**config.mk**
```make
export PLATFORM = asap7
export DESIGN_NAME = imm_ext_stage_flat
export DESIGN_NICKNAME = d
export VERILOG_FILES = /design/src/rtl/imm_ext_stage_if.sv /design/src/rtl/imm_ext_stage.sv /design/src/flat_wrapper.sv
export SDC_FILE = /design/constraint.sdc
export NUM_CORES = 1
export LEC_CHECK = 0
export BUFFER_PORTS_ARGS = -buffer_cell BUFx2_ASAP7_75t_R
export CELL_PAD_IN_SITES_DETAIL_PLACEMENT = 1
export CELL_PAD_IN_SITES_GLOBAL_PLACEMENT = 1
export CORE_ASPECT_RATIO = 1.1
export CORE_UTILIZATION = 40
export CORNER = BC
export DETAILED_ROUTE_END_ITERATION = 6
export PLACE_DENSITY_LB_ADDON = 0.05
export REMOVE_ABC_BUFFERS = 1
export SLEW_MARGIN = 20
export SYNTH_ARGS = -nofsm -noshare
export SYNTH_HDL_FRONTEND = slang
export SYNTH_SLANG_ARGS = --single-unit
```
**constraint.sdc**
```tcl
# times in ps, capacitances in fF
create_clock -name clk -period 220 [get_ports clk]
set_clock_uncertainty 20 [all_clocks]
set_input_delay 44 -clock clk [delete_from_list [all_inputs] [get_ports clk]]
set_output_delay 44 -clock clk [all_outputs]
set_load 5 [all_outputs]
```
**src/rtl/imm_ext_stage_if.sv**
```systemverilog
// Handshake bundle for imm_ext_stage: producer-side immediate stream in, extended stream out.
// The stage connects through the slave modport; the driving environment uses master.
interface imm_ext_stage_if #(
  parameter int IN_W  = 4,
  parameter int OUT_W = 16,
  parameter int TAG_W = 4
);
  logic              in_valid;
  logic              in_ready;
  logic [IN_W-1:0]   in_imm;
  logic [1:0]        in_mode;
  logic [TAG_W-1:0]  in_tag;
  logic              out_valid;
  logic              out_ready;
  logic [OUT_W-1:0]  out_imm;
  logic [TAG_W-1:0]  out_tag;
  logic              out_ovf;
  logic [1:0]        occupancy;

  modport master (
    output in_valid, in_imm, in_mode, in_tag, out_ready,
    input  in_ready, out_valid, out_imm, out_tag, out_ovf, occupancy
  );

  modport slave (
    input  in_valid, in_imm, in_mode, in_tag, out_ready,
    output in_ready, out_valid, out_imm, out_tag, out_ovf, occupancy
  );
endinterface

```
**src/rtl/imm_ext_stage.sv**
```systemverilog
// Registered immediate-extension stage (sign / zero / sign+shift / upper) with a 2-entry skid buffer.
// Define IMM_EXT_OVF_EN to store and report the mode-2 shift-overflow flag per entry.
module imm_ext_stage #(
  parameter int IN_W  = 4,
  parameter int OUT_W = 16,
  parameter int SHIFT = 1,
  parameter int TAG_W = 4
) (
  input logic          clk,
  input logic          rst,
  imm_ext_stage_if.slave bus
);

  typedef struct packed {
    logic [OUT_W-1:0] imm;
    logic [TAG_W-1:0] tag;
`ifdef IMM_EXT_OVF_EN
    logic             ovf;
`endif
  } entry_t;

  entry_t           new_e;
  entry_t           head_q, head_d, skid_q, skid_d;
  logic             head_v_q, head_v_d, skid_v_q, skid_v_d;
  logic             in_ready_q, in_ready_d;
  logic             accept, drain;
  logic [OUT_W-1:0] sext;

`ifdef IMM_EXT_OVF_EN
  localparam int WIDE = OUT_W + SHIFT;
  logic [WIDE-1:0]  wide;
  logic [SHIFT:0]   wide_top;
`endif

  // Extension happens on the input side so the registered head is ready the cycle after accept.
  always_comb begin
    new_e     = '0;
    sext      = OUT_W'($signed(bus.in_imm));
`ifdef IMM_EXT_OVF_EN
    wide      = WIDE'($signed(bus.in_imm)) << SHIFT;
    wide_top  = wide[WIDE-1:OUT_W-1];
`endif
    unique case (bus.in_mode)
      2'd0: new_e.imm = sext;
      2'd1: new_e.imm = OUT_W'(bus.in_imm);
      2'd2: begin
`ifdef IMM_EXT_OVF_EN
        new_e.imm = wide[OUT_W-1:0];
        // The truncation is lossless only if every dropped bit matches the new sign bit.
        new_e.ovf = !((&wide_top) || !(|wide_top));
`else
        new_e.imm = sext << SHIFT;
`endif
      end
      default: new_e.imm = OUT_W'(bus.in_imm) << (OUT_W - IN_W);
    endcase
    new_e.tag = bus.in_tag;
  end

  assign accept = bus.in_valid && in_ready_q;
  assign drain  = head_v_q && bus.out_ready;

  // NOTE: every always_comb output gets its hold value first, so no path can infer a latch.
  always_comb begin
    head_d   = head_q;
    skid_d   = skid_q;
    head_v_d = head_v_q;
    skid_v_d = skid_v_q;
    if (drain) begin
      if (skid_v_q) begin
        head_d   = skid_q;
        skid_v_d = 1'b0;
      end else if (accept) begin
        head_d   = new_e;
      end else begin
        head_v_d = 1'b0;
      end
    end else if (accept) begin
      if (head_v_q) begin
        skid_d   = new_e;
        skid_v_d = 1'b1;
      end else begin
        head_d   = new_e;
        head_v_d = 1'b1;
      end
    end
    // Registered ready: a full skid is the only state that refuses new work.
    in_ready_d = !skid_v_d;
  end

  // NOTE: state updates use non-blocking assignments so every flop samples pre-edge values.
  // Data registers are reset too, so out_imm/out_tag read zero straight out of reset.
  always_ff @(posedge clk or posedge rst) begin
    if (rst) begin
      head_q     <= '0;
      skid_q     <= '0;
      head_v_q   <= 1'b0;
      skid_v_q   <= 1'b0;
      in_ready_q <= 1'b1;
    end else begin
      head_q     <= head_d;
      skid_q     <= skid_d;
      head_v_q   <= head_v_d;
      skid_v_q   <= skid_v_d;
      in_ready_q <= in_ready_d;
    end
  end

  assign bus.in_ready  = in_ready_q;
  assign bus.out_valid = head_v_q;
  assign bus.out_imm   = head_q.imm;
  assign bus.out_tag   = head_q.tag;
  assign bus.occupancy = {1'b0, head_v_q} + {1'b0, skid_v_q};
`ifdef IMM_EXT_OVF_EN
  assign bus.out_ovf   = head_q.ovf;
`else
  assign bus.out_ovf   = 1'b0;
`endif

endmodule

```
**src/flat_wrapper.sv**
```systemverilog
// flat-port wrapper written by rule: the top's interface ports become plain ports
module imm_ext_stage_flat 
#(
  parameter int IN_W  = 4,
  parameter int OUT_W = 16,
  parameter int SHIFT = 1,
  parameter int TAG_W = 4
)
  (clk, rst, bus_in_valid, bus_in_imm, bus_in_mode, bus_in_tag, bus_out_ready, bus_in_ready, bus_out_valid, bus_out_imm, bus_out_tag, bus_out_ovf, bus_occupancy);
  imm_ext_stage_if #(.IN_W(IN_W), .OUT_W(OUT_W), .TAG_W(TAG_W)) bus_i ();
  input logic clk;
  input logic rst;
  input wire logic [$bits(bus_i.in_valid)-1:0] bus_in_valid;
  input wire logic [$bits(bus_i.in_imm)-1:0] bus_in_imm;
  input wire logic [$bits(bus_i.in_mode)-1:0] bus_in_mode;
  input wire logic [$bits(bus_i.in_tag)-1:0] bus_in_tag;
  input wire logic [$bits(bus_i.out_ready)-1:0] bus_out_ready;
  output wire logic [$bits(bus_i.in_ready)-1:0] bus_in_ready;
  output wire logic [$bits(bus_i.out_valid)-1:0] bus_out_valid;
  output wire logic [$bits(bus_i.out_imm)-1:0] bus_out_imm;
  output wire logic [$bits(bus_i.out_tag)-1:0] bus_out_tag;
  output wire logic [$bits(bus_i.out_ovf)-1:0] bus_out_ovf;
  output wire logic [$bits(bus_i.occupancy)-1:0] bus_occupancy;
  assign bus_i.in_valid = bus_in_valid;
  assign bus_i.in_imm = bus_in_imm;
  assign bus_i.in_mode = bus_in_mode;
  assign bus_i.in_tag = bus_in_tag;
  assign bus_i.out_ready = bus_out_ready;
  assign bus_in_ready = bus_i.in_ready;
  assign bus_out_valid = bus_i.out_valid;
  assign bus_out_imm = bus_i.out_imm;
  assign bus_out_tag = bus_i.out_tag;
  assign bus_out_ovf = bus_i.out_ovf;
  assign bus_occupancy = bus_i.occupancy;
  imm_ext_stage #(.IN_W(IN_W), .OUT_W(OUT_W), .SHIFT(SHIFT), .TAG_W(TAG_W)) u_core (.clk(clk), .rst(rst), .bus(bus_i));
endmodule
```
**asap7_excerpts/config.mk**
```make
# From asap7/config.mk (excerpt)
# A value set with ?= is a default, which the design's own settings replace.
export DONT_USE_CELLS          = *x1p*_ASAP7* *xp*_ASAP7*
export DONT_USE_CELLS          += SDF* ICG*
export IO_PLACER_H             ?= M4
export IO_PLACER_V             ?= M5
export MIN_ROUTING_LAYER       ?= M2
export MIN_CLK_ROUTING_LAYER   ?= M4
export MAX_ROUTING_LAYER       ?= M7
```
**asap7_excerpts/tech.lef**
```lef
# From asap7/lef/asap7_tech_1x_201209.lef (excerpt)
LAYER M2
  TYPE ROUTING ;
  DIRECTION HORIZONTAL ;
  WIDTH 0.018 ;
  PITCH 0.045 0.036 ;
END M2
LAYER M3
  TYPE ROUTING ;
  DIRECTION VERTICAL ;
  PITCH 0.036 ;
  WIDTH 0.018 ;
END M3
LAYER M4
  TYPE ROUTING ;
  DIRECTION HORIZONTAL ;
  PITCH 0.048 ;
  WIDTH 0.024 ;
END M4
LAYER M5
  TYPE ROUTING ;
  DIRECTION VERTICAL ;
  PITCH 0.048 ;
  WIDTH 0.024 ;
END M5
LAYER M6
  TYPE ROUTING ;
  DIRECTION HORIZONTAL ;
  PITCH 0.064 ;
  WIDTH 0.032 ;
END M6
LAYER M7
  TYPE ROUTING ;
  DIRECTION VERTICAL ;
  PITCH 0.064 ;
  WIDTH 0.032 ;
  TYPE ROUTING ;
  DIRECTION VERTICAL ;
END M7
# From asap7/lef/asap7sc7p5t_28_R_1x_220121a.lef (excerpt)
SITE asap7sc7p5t
  CLASS CORE ;
  SIZE 0.054 BY 0.270 ;
END asap7sc7p5t
```
**asap7_excerpts/setRC.tcl**
```tcl
# From asap7/setRC.tcl (excerpt)
# kohm/um and fF/um, for estimates until the routed wires are extracted.
set_layer_rc -layer M2 -resistance 4.62311E-02 -capacitance 1.84542E-01
set_layer_rc -layer M3 -resistance 3.63251E-02 -capacitance 1.53955E-01
set_layer_rc -layer M4 -resistance 2.03083E-02 -capacitance 1.89434E-01
set_layer_rc -layer M5 -resistance 1.93005E-02 -capacitance 1.71593E-01
set_layer_rc -layer M6 -resistance 1.18619E-02 -capacitance 1.76146E-01
set_layer_rc -layer M7 -resistance 1.25311E-02 -capacitance 1.47030E-01
set_wire_rc -signal -resistance 3.23151E-02 -capacitance 1.73323E-01
set_wire_rc -clock -resistance 5.13971E-02 -capacitance 1.44549E-01
```
**asap7_excerpts/cells.lib**
```liberty
/* Parts of the Liberty data used for synthesis and timing (excerpt, values as in the source). It
   holds, for a selection of cell families, the type with the most instances after synthesis of run
   1. Some cells of the worst setup path after layout of run 1 are included. Delay tables are given
   for some arcs of that path, cut to the rows and columns near its slews and loads. All files have
   the units and conditions of the first. Other cells, attributes and tables are omitted. */
/* asap7/lib/NLDM/asap7sc7p5t_INVBUF_RVT_FF_nldm_220122.lib.gz */
library (asap7sc7p5t_INVBUF_RVT_FF_nldm_211120) {
  delay_model : table_lookup;
  capacitive_load_unit (1,ff);
  leakage_power_unit : "1pW";
  time_unit : "1ps";
  voltage_unit : "1V";
  nom_temperature : 0;
  nom_voltage : 0.77;
  operating_conditions (PVT_0P77V_0C) {
    process : 1;
    temperature : 0;
    voltage : 0.77;
  }
  lu_table_template (delay_template_7x7_x1) {
    variable_1 : input_net_transition;
    variable_2 : total_output_net_capacitance;
  }
  cell (BUFx10_ASAP7_75t_R) {
    area : 0.20412;
    pin (Y) {
      direction : output;
      function : "A";
      max_capacitance : 368.64;
      timing () {
        related_pin : "A";
        timing_sense : positive_unate;
        timing_type : combinational;
        cell_fall (delay_template_7x7_x1) {
          index_1 ("5, 10, 20");
          index_2 ("23.04, 46.08");
          values ( \
            "21.5712, 27.7819", \
            "23.202, 29.4263", \
            "26.5795, 32.8028" \
          );
        }
      }
    }
    pin (A) {
      direction : input;
      capacitance : 1.3354;
    }
  }
  cell (BUFx12f_ASAP7_75t_R) {
    area : 0.26244;
    pin (Y) {
      direction : output;
      function : "A";
      max_capacitance : 368.64;
      timing () {
        related_pin : "A";
        timing_sense : positive_unate;
        timing_type : combinational;
        cell_fall (delay_template_7x7_x1) {
          index_1 ("20, 40");
          index_2 ("5.76, 11.52, 23.04");
          values ( \
            "16.8647, 18.6264, 21.5805", \
            "21.2243, 23.0763, 26.1282" \
          );
        }
      }
    }
    pin (A) {
      direction : input;
      capacitance : 2.60175;
    }
  }
  cell (INVx1_ASAP7_75t_R) {
    area : 0.04374;
    leakage_power () {
      value : 32.6162;
    }
    pin (Y) {
      direction : output;
      function : "!A";
      max_capacitance : 46.08;
    }
    pin (A) {
      direction : input;
      capacitance : 0.683716;
    }
  }
}
/* asap7/lib/NLDM/asap7sc7p5t_OA_RVT_FF_nldm_211120.lib.gz */
library (asap7sc7p5t_OA_RVT_FF_nldm_211120) {
  cell (OA21x2_ASAP7_75t_R) {
    area : 0.10206;
    leakage_power () {
      value : 118.393;
    }
    pin (Y) {
      direction : output;
      function : "(A1 * B) + (A2 * B)";
      max_capacitance : 92.16;
    }
    pin (A1) {
      direction : input;
      capacitance : 0.618357;
    }
    pin (A2) {
      direction : input;
      capacitance : 0.64849;
    }
    pin (B) {
      direction : input;
      capacitance : 0.636321;
    }
  }
}
/* asap7/lib/NLDM/asap7sc7p5t_SIMPLE_RVT_FF_nldm_211120.lib.gz */
library (asap7sc7p5t_SIMPLE_RVT_FF_nldm_250407) {
  lu_table_template (delay_template_7x7) {
    variable_1 : input_net_transition;
    variable_2 : total_output_net_capacitance;
  }
  cell (AND3x1_ASAP7_75t_R) {
    area : 0.08748;
    cell_leakage_power : 64.4823;
    leakage_power () {
      value : 64.4823;
    }
    pin (Y) {
      direction : output;
      function : "(A * B * C)";
      max_capacitance : 46.08;
    }
    pin (A) {
      direction : input;
      capacitance : 0.653322;
    }
    pin (B) {
      direction : input;
      capacitance : 0.612447;
    }
    pin (C) {
      direction : input;
      capacitance : 0.645417;
    }
  }
  cell (NOR2x2_ASAP7_75t_R) {
    area : 0.1458;
    pin (Y) {
      direction : output;
      function : "(!A * !B)";
      max_capacitance : 92.16;
      timing () {
        related_pin : "A";
        timing_sense : negative_unate;
        timing_type : combinational;
        cell_fall (delay_template_7x7) {
          index_1 ("10, 20, 40");
          index_2 ("1.44, 2.88");
          values ( \
            "8.44666, 10.2645", \
            "10.7156, 13.02", \
            "13.7775, 16.8085" \
          );
        }
      }
    }
    pin (A) {
      direction : input;
      capacitance : 2.10831;
    }
    pin (B) {
      direction : input;
      capacitance : 2.22658;
    }
  }
}
/* asap7/lib/NLDM/asap7sc7p5t_SEQ_RVT_FF_nldm_220123.lib */
library (asap7sc7p5t_SEQ_RVT_FF_nldm_220123) {
  lu_table_template (delay_template_7x7) {
    variable_1 : input_net_transition;
    variable_2 : total_output_net_capacitance;
  }
  cell (DFFASRHQNx1_ASAP7_75t_R) {
    area : 0.37908;
    leakage_power () {
      value : 190.671;
    }
    pin (QN) {
      direction : output;
      function : "IQN";
      max_capacitance : 46.08;
      timing () {
        related_pin : "CLK";
        timing_sense : non_unate;
        timing_type : rising_edge;
        cell_rise (delay_template_7x7) {
          index_1 ("10, 20");
          index_2 ("2.88, 5.76, 11.52");
          values ( \
            "47.8334, 57.5094, 74.0094", \
            "50.5411, 60.2201, 76.7139" \
          );
        }
      }
    }
    pin (CLK) {
      direction : input;
      capacitance : 0.503152;
    }
    pin (D) {
      direction : input;
      capacitance : 0.623429;
    }
    pin (RESETN) {
      direction : input;
      capacitance : 0.802909;
    }
    pin (SETN) {
      direction : input;
      capacitance : 1.16446;
    }
    ff (IQN,IQNN) {
      clear : "!SETN";
      clocked_on : "CLK";
      next_state : "!D";
      preset : "!RESETN";
    }
  }
}
```
# Use of the excerpt's cells after synthesis of run 1

Cells by type:

| cell                          | count | total area (um^2) |
|---|---|---|
| DFFASRHQNx1                   | 29    | 10.993 |
| INVx1                         | 21    | 0.919 |
| AND3x1                        | 17    | 1.487 |
| OA21x2                        | 15    | 1.531 |
| NOR2x2                        | 2     | 0.292 |
| types not in the excerpt (20) | 94    | 9.667 |
| all cells                     | 178   | 24.888 |

# Worst setup path after layout of run 1, arc by arc

With extracted wires. A load is pins plus wire; the timer also models wire resistance, so a delay can differ from the table's value at that load.

Path type: register -> output
Launch clock arrival: 35.9 ps

Arcs:

| cell        | pins    | edges      | input wire delay (ps) | input transition (ps) | output load (fF) | cell delay (ps) |
|---|---|---|---|---|---|---|
| DFFASRHQNx1 | CLK->QN | rise->rise | 0.0                   | 19.1                  | 2.92             | 50.3 |
| NOR2x2      | A->Y    | rise->fall | 0.3                   | 27.9                  | 2.17             | 13.2 |
| BUFx10      | A->Y    | fall->fall | 0.2                   | 14.2                  | 25.52            | 21.6 |
| BUFx12f     | A->Y    | fall->fall | 9.2                   | 35.0                  | 5.15             | 19.8 |

Arrival time: 150.9 ps
Required time: 156.0 ps
Path slack: 5.1 ps

==> results of run 1 <==
-- per-layer routing --
metal | share of wire | up-vias | track usage
M3 | 0.49 | 81 | 0.137
M6 | 0 | 0 | 0
M7 | 0 | - | 0
M1 | - | 699 | -
M2 | 0.39 | 988 | 0.150
M5 | 0.046 | 0 | 0.0296
M4 | 0.067 | 28 | 0.0264
-- repair_timing --
| action | in CTS | in global routing |
|---|---|---|
| pin swaps | 0 | 1 |
| setup endpoints to repair | 1 | 2 |
| hold buffers | 0 | 4 |
| gates resized for setup | 2 | 5 |
| setup buffers | 1 | 3 |
| hold endpoints to repair | 0 | 4 |
-- final timing paths --
kind / from / end / cells past startpoint
worst max-delay path: u_core.skid_v_q$_DFF_PP0_ / bus_occupancy[1] / 3
worst min-delay path: bus_out_ready / u_core.skid_v_q$_DFF_PP0_ / 2
worst max register to register: u_core.bus.out_valid$_DFFE_PP0P_ / u_core.bus.out_imm[3]$_DFFE_PP0P_ / 6
worst min register to register: u_core.bus.out_tag[0]$_DFFE_PP0P_ / u_core.bus.out_tag[0]$_DFFE_PP0P_ / 1
max in group asynchronous: rst / u_core.skid_q[5]$_DFFE_PP0P_ / 3
min in group asynchronous: rst / u_core.bus.out_imm[15]$_DFFE_PP0P_ / 2
-- metrics by stage --
step           std cells  area [µm²]  worst slack [ps]  setup TNS (ps)   util
4_1_cts              298        30.5              2.40               0  0.505
2_1_floorplan        184        24.3             -35.8            -443      -
5_1_grt              305        31.3             0.123               0  0.519
3_5_place_dp         290        29.7              16.8               0  0.493
6_report             305        31.3              5.07               0  0.519
3_3_place_gp         290        29.7              20.9               0  0.493
-- cell families (layout without fill, tap and decap cells) --
logic type                after synthesis  in the layout  synth area share
xor gates and xnor gates                1              1           0.00644
DFF                                    29             29             0.442
and+or+nand+nor                        50             50             0.186
other                                   2             30           0.00351
AOI/OAI and AO/OA                      53             53             0.251
buffers and inverters                  43             82             0.111
-- flip-flops by register name, summed over array words and instances, names as in the netlist --
register	count
u_core.bus.in_ready	1
u_core.bus.out_imm	9
u_core.bus.out_tag	4
u_core.bus.out_valid	1
u_core.skid_q	13
u_core.skid_v_q	1
-- power by group through the flow --
stage / sequential (mW) / clock [mW] / combinational, mW
after CTS: 0.424 / 0.126 / 0.684
final: 0.423 / 0.124 / 0.708
after global routing: 0.430 / 0.132 / 0.739
after global placement: 0.432 / 0 / 0.663
after floorplan: 0.429 / 0 / 0.486
after detailed placement: 0.434 / 0 / 0.671
-- placed cells by master (no fill, tap or decap), types with 2 or more instances in the layout --
cell type and n:
AO21x1 7, AND4x1 2, BUFx6f 4, NOR2x2 2, OAI22x1 3, BUFx3 8
BUFx2 46, AOI21x1 14, INVx1 21, OA21x2 15, AO22x1 2, NAND2x1 14
OR3x1 4, DFFASRHQNx1 29, TIEHIx1 29, AOI221x1 4, AND2x2 2, OR4x1 8
AND3x1 17, OAI21x1 7
-- area by class of cell --
class,count,share of cell area
timing repair buffer,54,0.149
sequential,29,0.351
multi-input combinational,104,0.353
inverter,21,0.0293
clock buffer,7,0.0196
tap,60,0.0559
tie,30,0.0419
==> results.tsv, run 1 <==
metric	value	unit
status	complete, no violations	
worst_ir_drop_vdd	5.90	mV
core.rowCount	30	
finalMaxSlewViolations	0	
wl_m2	205	µm
cts_tree	built	
clk_pin_slew	19	ps
crit_buf_inv	2	
synth_area_leaders	DFFASRHQNx1 (44%), AOI21x1 (6.6%), OA21x2 (6.2%)	
insertion_delay	36	ps
worstPathRequired	156	ps
synthMostInstantiatedCell	DFFASRHQNx1	
first_pass_iters	4	
numPortBuffers	37	
end_kind	output pin	
cap_viol_max_count	0	
cp_slowest_cell	DFFASRHQNx1	
synth_largest_area_cell	DFFASRHQNx1	
pwr-share-seq	0.337	
gp_congestion	0.526	
critPathLaunchType	flip-flop	
drt_iter0_drc	15	
drc	0	
netlist_top_cells_count	DFFASRHQNx1 (29), INVx1 (21), AND3x1 (17)	
hpwl	397	µm
dr_wl_m4	35	µm
die_w	9.52	µm
worstSetupPathType	flip-flop to output pin	
ant_nets	0	
relSlewSlack	0.728	
coreArea	60.4	µm²
wl_per_cell	1.72	µm
root_buffer	BUFx2	
ys_async_sr_fraction	1.00	
track_usage	0.0697	
synth_top_area_frac	0.442	
via_per_inst	5.89	
cp_max_fo	25	
wl_m3	260	µm
avgSynthCellArea	0.140	µm²
start_util	0.412	
io_pins	39	
fillers	442	
grt_pass1_vias	1785	
intPower	0.707	mW
period_share	0.977	
p_switching	0.550	mW
cts_sinks	29	
grt_overflow	0	
clock_path_buffers	2	
crit_chain	NOR2x2, BUFx10, BUFx12f	
rsz0062_at_grt	no	
grt_pass1_wl	866	µm
fin_nets	259	
fin_crit	215	ps
total_power	1.26	mW
dieArea	97.8	µm²
die-height	10.3	µm
reg2reg_slack	11	ps
antenna_cells	0	
fmax	4.65	GHz
power_leakage	14.3	nW
tightest_slew	87.1	ps
area_delta_synth_final	25.8	%
drt_wl_total	526	µm
netlist_instances	178	
cp.arrival	151	ps
swShare	0.438	
cts_buffers	5	
cts_max_level	2	
finalHoldViolations	0	
vias	1796	
holdWs	3.02	ps
grt_max_degree	26	
comb_power_share	0.564	
synth_cell_types	25	
ys_ff_latch	29	
setup_viol_count_final	0	
critPathMaxStageDelay	50	ps
p_per_area	40100	nW/µm²
cp_top_family	flip-flops	
yosysSeqAreaShare	0.442	
synth_area	24.9	µm²
hp-class	input port to flip-flop	
drive_above_1_share	0.331	
synth_flop_cell	DFFASRHQNx1	
clkPwrFrac	0.099	
synth-warning-count	1	
multi_input_area	11.1	µm²
regArea	11.0	µm²
Note: power is estimated with default switching activity, not from simulation.
==> run 2: changes to the inputs <==
--- a/config.mk
+++ b/config.mk
@@ -5,6 +5,7 @@
 export SDC_FILE = /design/constraint.sdc
 export NUM_CORES = 1
 export LEC_CHECK = 0
+export ABC_AREA = 1
 export BUFFER_PORTS_ARGS = -buffer_cell BUFx2_ASAP7_75t_R
 export CELL_PAD_IN_SITES_DETAIL_PLACEMENT = 1
 export CELL_PAD_IN_SITES_GLOBAL_PLACEMENT = 1
==> run 2 against run 1 <==
  * Sequential power is 3% lower
  * Final area is 6.1% higher
  * First-iteration DRC count is 80% lower
  * Sequential cell count stayed put
  * Power is 4.9% higher
  * Count of clock-buffer cells in the layout is 1 higher
  * Wire length is 6.7% lower
==> results.tsv, run 2 <==
metric	value	unit	change
status	complete, no violations		
ys_async_sr_fraction	1.00		unchanged
insertion_delay	36	ps	about the same
drt_wl_total	491	µm	-6.7%
cp_top_family	flip-flops		
largest_reg_flops	13		unchanged
io_pins	39		unchanged
crit_buf_inv	1		-1
cts_sinks	29		unchanged
tightest_slew	96.7	ps	+9.60 ps
via_per_inst	5.32		-9.7%
grt_overflow	0		unchanged
wl_m3	234	µm	-10%
layout_commonest_cell	BUFx2		
p_per_area	39700	nW/µm²	-1.2%
root_buffer	BUFx2		
worstSetupPathType	flip-flop to output pin		
gp_congestion	0.523		-0.55%
hpwl	379	µm	-4.6%
synth_flop_cell	DFFASRHQNx1		
critPathLaunchType	flip-flop		
cp_max_fo	7		-72%
synth_largest_area_cell	DFFASRHQNx1		
grt_pass1_vias	1689		-5.4%
worstPathRequired	156	ps	about the same
numPortBuffers	37		unchanged
first_pass_iters	2		-2
dpl_cell_area	31.9	µm²	+7.3%
synth_cell_types	21		-16%
critPathMaxStageDelay	56	ps	+6 ps
yosysSeqAreaShare	0.405		-0.0368
synth_area	27.1	µm²	+9.1%
final_cell_mix	BUFx2 (46), NAND2x1 (34), DFFASRHQNx1 (29), TIEHIx1 (29), INVx1 (27)		
start_util	0.417		+0.00480
track_usage	0.0620		-0.00772
cts_max_level	2		unchanged
dr_wl_m4	29	µm	-17%
wl_per_cell	1.51	µm	-13%
drt_iter0_drc	3		-12
synthMostInstantiatedCell	NAND2x1		
dieArea	105	µm²	+7.2%
top_layer_used	M5		
coreArea	65.1	µm²	+7.8%
power_leakage	16.5	nW	+15%
finalHoldViolations	0		unchanged
crit_chain	NOR2x2, BUFx2		
cts_resized	0		-2
netlist_top_cells_count	NAND2x1 (34), DFFASRHQNx1 (29), INVx1 (27)		
die_w	9.85	µm	+3.5%
wl_m2	209	µm	+2.0%
top_register	u_core.skid_q		
antenna_cells	0		unchanged
fin_tns_setup	0	ps	unchanged
drive_above_1_share	0.337		+0.00651
synth_area_leaders	DFFASRHQNx1 (40%), NAND2x1 (11%), OAI21x1 (9.9%)		
die-height	10.6	µm	+3.6%
cp.arrival	146	ps	-5 ps
cp_slowest_cell	DFFASRHQNx1		
synth-warning-count	1		unchanged
fin_nets	277		+6.9%
fmax	4.77	GHz	+2.4%
cts_tree	built		
setup_viol_count_final	0		unchanged
end_kind	output pin		
clk_pin_slew	21	ps	+2 ps
cap_viol_max_count	0		unchanged
ant_nets	0		unchanged
ys_ff_latch	29		unchanged
rsz0062_at_grt	no		
relSlewSlack	0.698		-0.0300
hp-class	input port to flip-flop		
vias	1733		-3.5%
final_area	33.2	µm²	+6.1%
netlist_instances	195		+9.6%
finalMaxSlewViolations	0		unchanged
core.rowCount	31		+3.3%
cts_buffers	5		unchanged
avgSynthCellArea	0.139	µm²	-0.43%
worst_ir_drop_vdd	7.03	mV	+19%
drc	0		unchanged
synth_top_area_frac	0.405		-0.0368
fin_crit	210	ps	-5.09 ps
clock_path_buffers	2		unchanged
grt_pass1_wl	821	µm	-5.2%
period_share	0.954		-0.0231
grt_max_degree	25		-3.8%
area_delta_synth_final	22.4	%	
## run 2: kinds of logic (layout without fill, tap and decap cells)
family	count (synthesis)	in the layout	share of synthesized area
compound gates	38	38	0.155
simple gates	79	79	0.320
xor+xnor	1	1	0.00591
flops	29	29	0.405
other cells	2	30	0.00322
buf+inv	46	87	0.112
## run 2: routing by layer
metal / GRT usage / up-vias
M1: - / 694
M2: 0.143 / 950
M3: 0.118 / 67
M4: 0.0226 / 22
M5: 0.0192 / 0
M6: 0 / 0
M7: 0 / -
## run 2: final timing paths
path                                                    start                                 end  slack, ps  cells after the start
min                                             bus_in_imm[3]       u_core.skid_q[19]$_DFFE_PP0P_          2                      3
min reg2reg                u_core.bus.out_imm[12]$_DFFE_PP0P_  u_core.bus.out_imm[12]$_DFFE_PP0P_         30                      3
max                          u_core.bus.out_valid$_DFFE_PP0P_                    bus_occupancy[1]         10                      2
max in group asynchronous                                 rst        u_core.skid_q[6]$_DFFE_PP0P_        120                      3
max reg2reg                  u_core.bus.out_valid$_DFFE_PP0P_       u_core.skid_q[17]$_DFFE_PP0P_         17                      4
min in group asynchronous                                 rst           u_core.skid_v_q$_DFF_PP0_          6                      2
## run 2: per-stage QoR
step           hold slack, ps  total power, mW   util  worst slack (ps)  std cells
2_1_floorplan            24.2            0.992      -             -50.6        206
4_1_cts                 0.369             1.33  0.509              8.35        325
3_5_place_dp             29.7             1.15  0.490              18.6        313
5_1_grt                 0.688             1.37  0.511              3.19        326
3_3_place_gp             29.3             1.15  0.490              19.7        313
6_report                 2.00             1.32  0.511              10.2        326
## run 2: timing repair
action	in CTS	in global routing
endpoints found under the hold margin	3	2
hold buffers	3	1
setup buffers	1	0
endpoints found under the setup margin	2	0
## run 2: worst register-to-register path, stage by stage (launching register included)
cell	delay, ps
DFFASRHQNx1	56
BUFx3	22
NOR2x2	16
NAND2x2	44
OA21x2	33
## run 2: area by class of cell
| cell class | instances | area (µm²) |
|---|---|---|
| Multi-Input combinational cell | 118 | 13.0 |
| Fill cell | 481 | 31.9 |
| Sequential cell | 29 | 11.0 |
| Tie cell | 30 | 1.31 |
| Timing Repair Buffer | 50 | 3.83 |
| Clock buffer | 8 | 0.948 |
| Inverter | 29 | 1.30 |
| Tap cell | 62 | 1.81 |
## run 2: power breakdown
group / internal, mW / switching [mW]
logic: 0.274 / 0.461
clock network: 0.102 / 0.0723
registers: 0.339 / 0.0697
total: 0.714 / 0.603
==> run 3: changes to the inputs <==
--- a/config.mk
+++ b/config.mk
@@ -12,6 +12,7 @@
 export CORE_ASPECT_RATIO = 1.1
 export CORE_UTILIZATION = 40
 export CORNER = BC
+export CTS_CLUSTER_SIZE = 25
 export DETAILED_ROUTE_END_ITERATION = 6
 export PLACE_DENSITY_LB_ADDON = 0.05
 export REMOVE_ABC_BUFFERS = 1
==> constraint.sdc (replaced) <==
# times in ps, capacitances in fF
create_clock -name clk -period 220 [get_ports clk]
set_clock_uncertainty 20 [all_clocks]
set_input_delay 11 -clock clk [delete_from_list [all_inputs] [get_ports clk]]
set_output_delay 11 -clock clk [all_outputs]
set_load 5 [all_outputs]
==> run 3 against run 2 <==
  * Via count up 8.8%
  * First-iteration DRC count grew to 9.3 times the previous value
  * Count of clock-buffer cells in the layout unchanged
  * Power rose by 3.1%
  * Core utilization up 4.5 points
  * Sequential share of layout area fell by 2.7 points
  * Wire length is 11% higher
  * Non-clock buffer count up 40
  * Global-route usage is 0.82 points higher
  * Die area stayed put
  * Cell count up 12%
  * Critical path type is now flip-flop to flip-flop
  * Critical endpoint is now u_core.bus.out_tag[0]$_DFFE_PP0P_
  * Highest routed layer unchanged
==> results.tsv, run 3 (same netlist as run 2, synthesis figures left out) <==
metric	value	unit	change
via_per_inst	5.15		-3.1%
layout_commonest_cell	BUFx2		
cts_tree	built		
r2r_cells	7		+3
cp_slowest_cell	DFFASRHQNx1		
die_w	9.85	µm	unchanged
cp_top_family	flip-flops		
total_power	1.36	mW	+3.1%
first_pass_iters	2		unchanged
cp.arrival	205	ps	+59 ps
cts_buffers	5		unchanged
wl_per_cell	1.49	µm	-0.77%
cts_setup_buffers	0		-1
endpoint	u_core.bus.out_tag[0]$_DFFE_PP0P_		
dieArea	105	µm²	unchanged
top_register	u_core.skid_q		
cts_max_level	2		unchanged
utilization	0.556		+0.0450
hpwl	384	µm	+1.3%
io_pins	39		unchanged
root_buffer	BUFx2		
crit_start	u_core.bus.out_valid$_DFFE_PP0P_		
fin_nets	317		+14%
grt_pass1_vias	1951		+16%
power_leakage	18.3	nW	+11%
relSlewSlack	0.729		+0.0311
drt_wl_total	547	µm	+11%
setup_viol_count_final	0		unchanged
period_share	0.910		-0.0438
core.rowCount	31		unchanged
worstPathRequired	225	ps	+69 ps
reg2reg_slack	20	ps	+3 ps
finalHoldViolations	0		unchanged
r2r-end	u_core.bus.out_tag[0]$_DFFE_PP0P_		
tightest_slew	86.8	ps	-9.94 ps
gp_congestion	0.519		-0.73%
clk_pin_slew	20	ps	about the same
drt_iter0_drc	28		+25
ant_nets	0		unchanged
coreArea	65.1	µm²	unchanged
antenna_cells	0		unchanged
area_delta_synth_final	33.2	%	
insertion_delay	36	ps	about the same
cap_viol_max_count	0		unchanged
start_util	0.417		unchanged
vias	1886		+8.8%
cpMostUsedCell	BUFx2		
clock_path_buffers	2		unchanged
reg2reg_from	u_core.bus.out_valid$_DFFE_PP0P_		
critPathMaxStageDelay	58	ps	+2 ps
critPathLaunchType	flip-flop		
fin_crit	200	ps	-9.65 ps
cts_sinks	29		unchanged
grt_overflow	0		unchanged
worst-path-stages	7		+5
worstSetupPathType	flip-flop to flip-flop		
numPortBuffers	37		unchanged
end_kind	flip-flop		
grt_max_degree	25		unchanged
largest_reg_flops	13		unchanged
die-height	10.6	µm	unchanged
worst_ir_drop_vdd	7.72	mV	+9.9%
status	complete, no violations		
fmax	5.00	GHz	+4.8%
cp_max_fo	11		+4
crit_chain	NOR2x2, NAND2x2, INVx2, NOR2x1, BUFx2, OAI21x1, BUFx2		
finalMaxSlewViolations	0		unchanged
hp-class	input port to flip-flop		
drive_above_1_share	0.424		+0.0872
worstHoldPathCells	6		+3
final_cell_mix	BUFx2 (85), NAND2x1 (34), DFFASRHQNx1 (29), TIEHIx1 (29), INVx1 (27)		
p_per_area	37600	nW/µm²	-5.3%
grt_pass1_wl	925	µm	+13%
crit_buf_inv	3		+2
track_usage	0.0701		+0.00817
rsz0062_at_grt	no		
drc	0		unchanged
run 3: area by class of cell:
class,count,area [µm²]
Clock buffer,8,0.948
Multi-Input combinational cell,118,13.0
Inverter,29,1.30
Sequential cell,29,11.0
Fill cell,516,28.9
Tie cell,30,1.31
Tap cell,62,1.81
Timing Repair Buffer,90,6.77
run 3: metrics by stage:
| stage | hold WS, ps | TNS (ps) | cells | worst slack (ps) | cell area (µm²) |
|---|---|---|---|---|---|
| CTS | 0.0479 | 0 | 366 | 18.8 | 36.2 |
| detailed placement | 2.03 | 0 | 315 | 33.3 | 32.1 |
| global route | 1.06 | 0 | 366 | 12.8 | 36.2 |
| finish | 0.430 | 0 | 366 | 19.8 | 36.2 |
| floorplan | -8.84 | -600 | 206 | -50.6 | 26.6 |
| global placement | 1.74 | 0 | 315 | 34.8 | 32.1 |
run 3: how the worst min path moves through the flow:
stage / from / endpoint / slack (ps)
6_report: bus_in_valid / u_core.bus.in_ready$_DFF_PP1_ / 0.4
5_1_grt: bus_in_valid / u_core.bus.in_ready$_DFF_PP1_ / 1
4_1_cts: bus_in_valid / u_core.bus.in_ready$_DFF_PP1_ / 0.05
3_5_place_dp: rst / u_core.skid_v_q$_DFF_PP0_ / 2
3_3_place_gp: rst / u_core.skid_v_q$_DFF_PP0_ / 2
2_1_floorplan: bus_in_imm[3] / u_core.skid_q[19]$_DFFE_PP0P_ / -9
run 3: timing repair:
item | CTS | global route
endpoints found under the hold margin | 40 | 0
gates resized for setup | 0 | 0
setup endpoints to repair | 0 | 0
hold buffers | 43 | 0
run 3: report_power, final:
part | switching, mW | total, mW | internal [mW] | leakage [nW]
combinational | 0.472 | 0.776 | 0.304 | 14.1
sequential | 0.0706 | 0.410 | 0.339 | 3.40
clock | 0.0711 | 0.173 | 0.102 | 0.750
total | 0.614 | 1.36 | 0.745 | 18.3
run 3: worst register-to-register path: stages, from the launching register on:
cell	delay, ps
DFFASRHQNx1	58
NOR2x2	22
NAND2x2	12
INVx2	25
NOR2x1	15
BUFx2	16
OAI21x1	8
BUFx2	13
run 3: metal layers:
metal  global-route usage  up-vias  share of wire  wire length [µm]
M7                      0        -              0                 0
M6                      0        0              0                 0
M5                 0.0254        0          0.037                20
M4                 0.0230       26          0.060                33
M3                  0.142       67           0.50               272
M2                  0.151     1019           0.40               221
M1                      -      774              -                 -
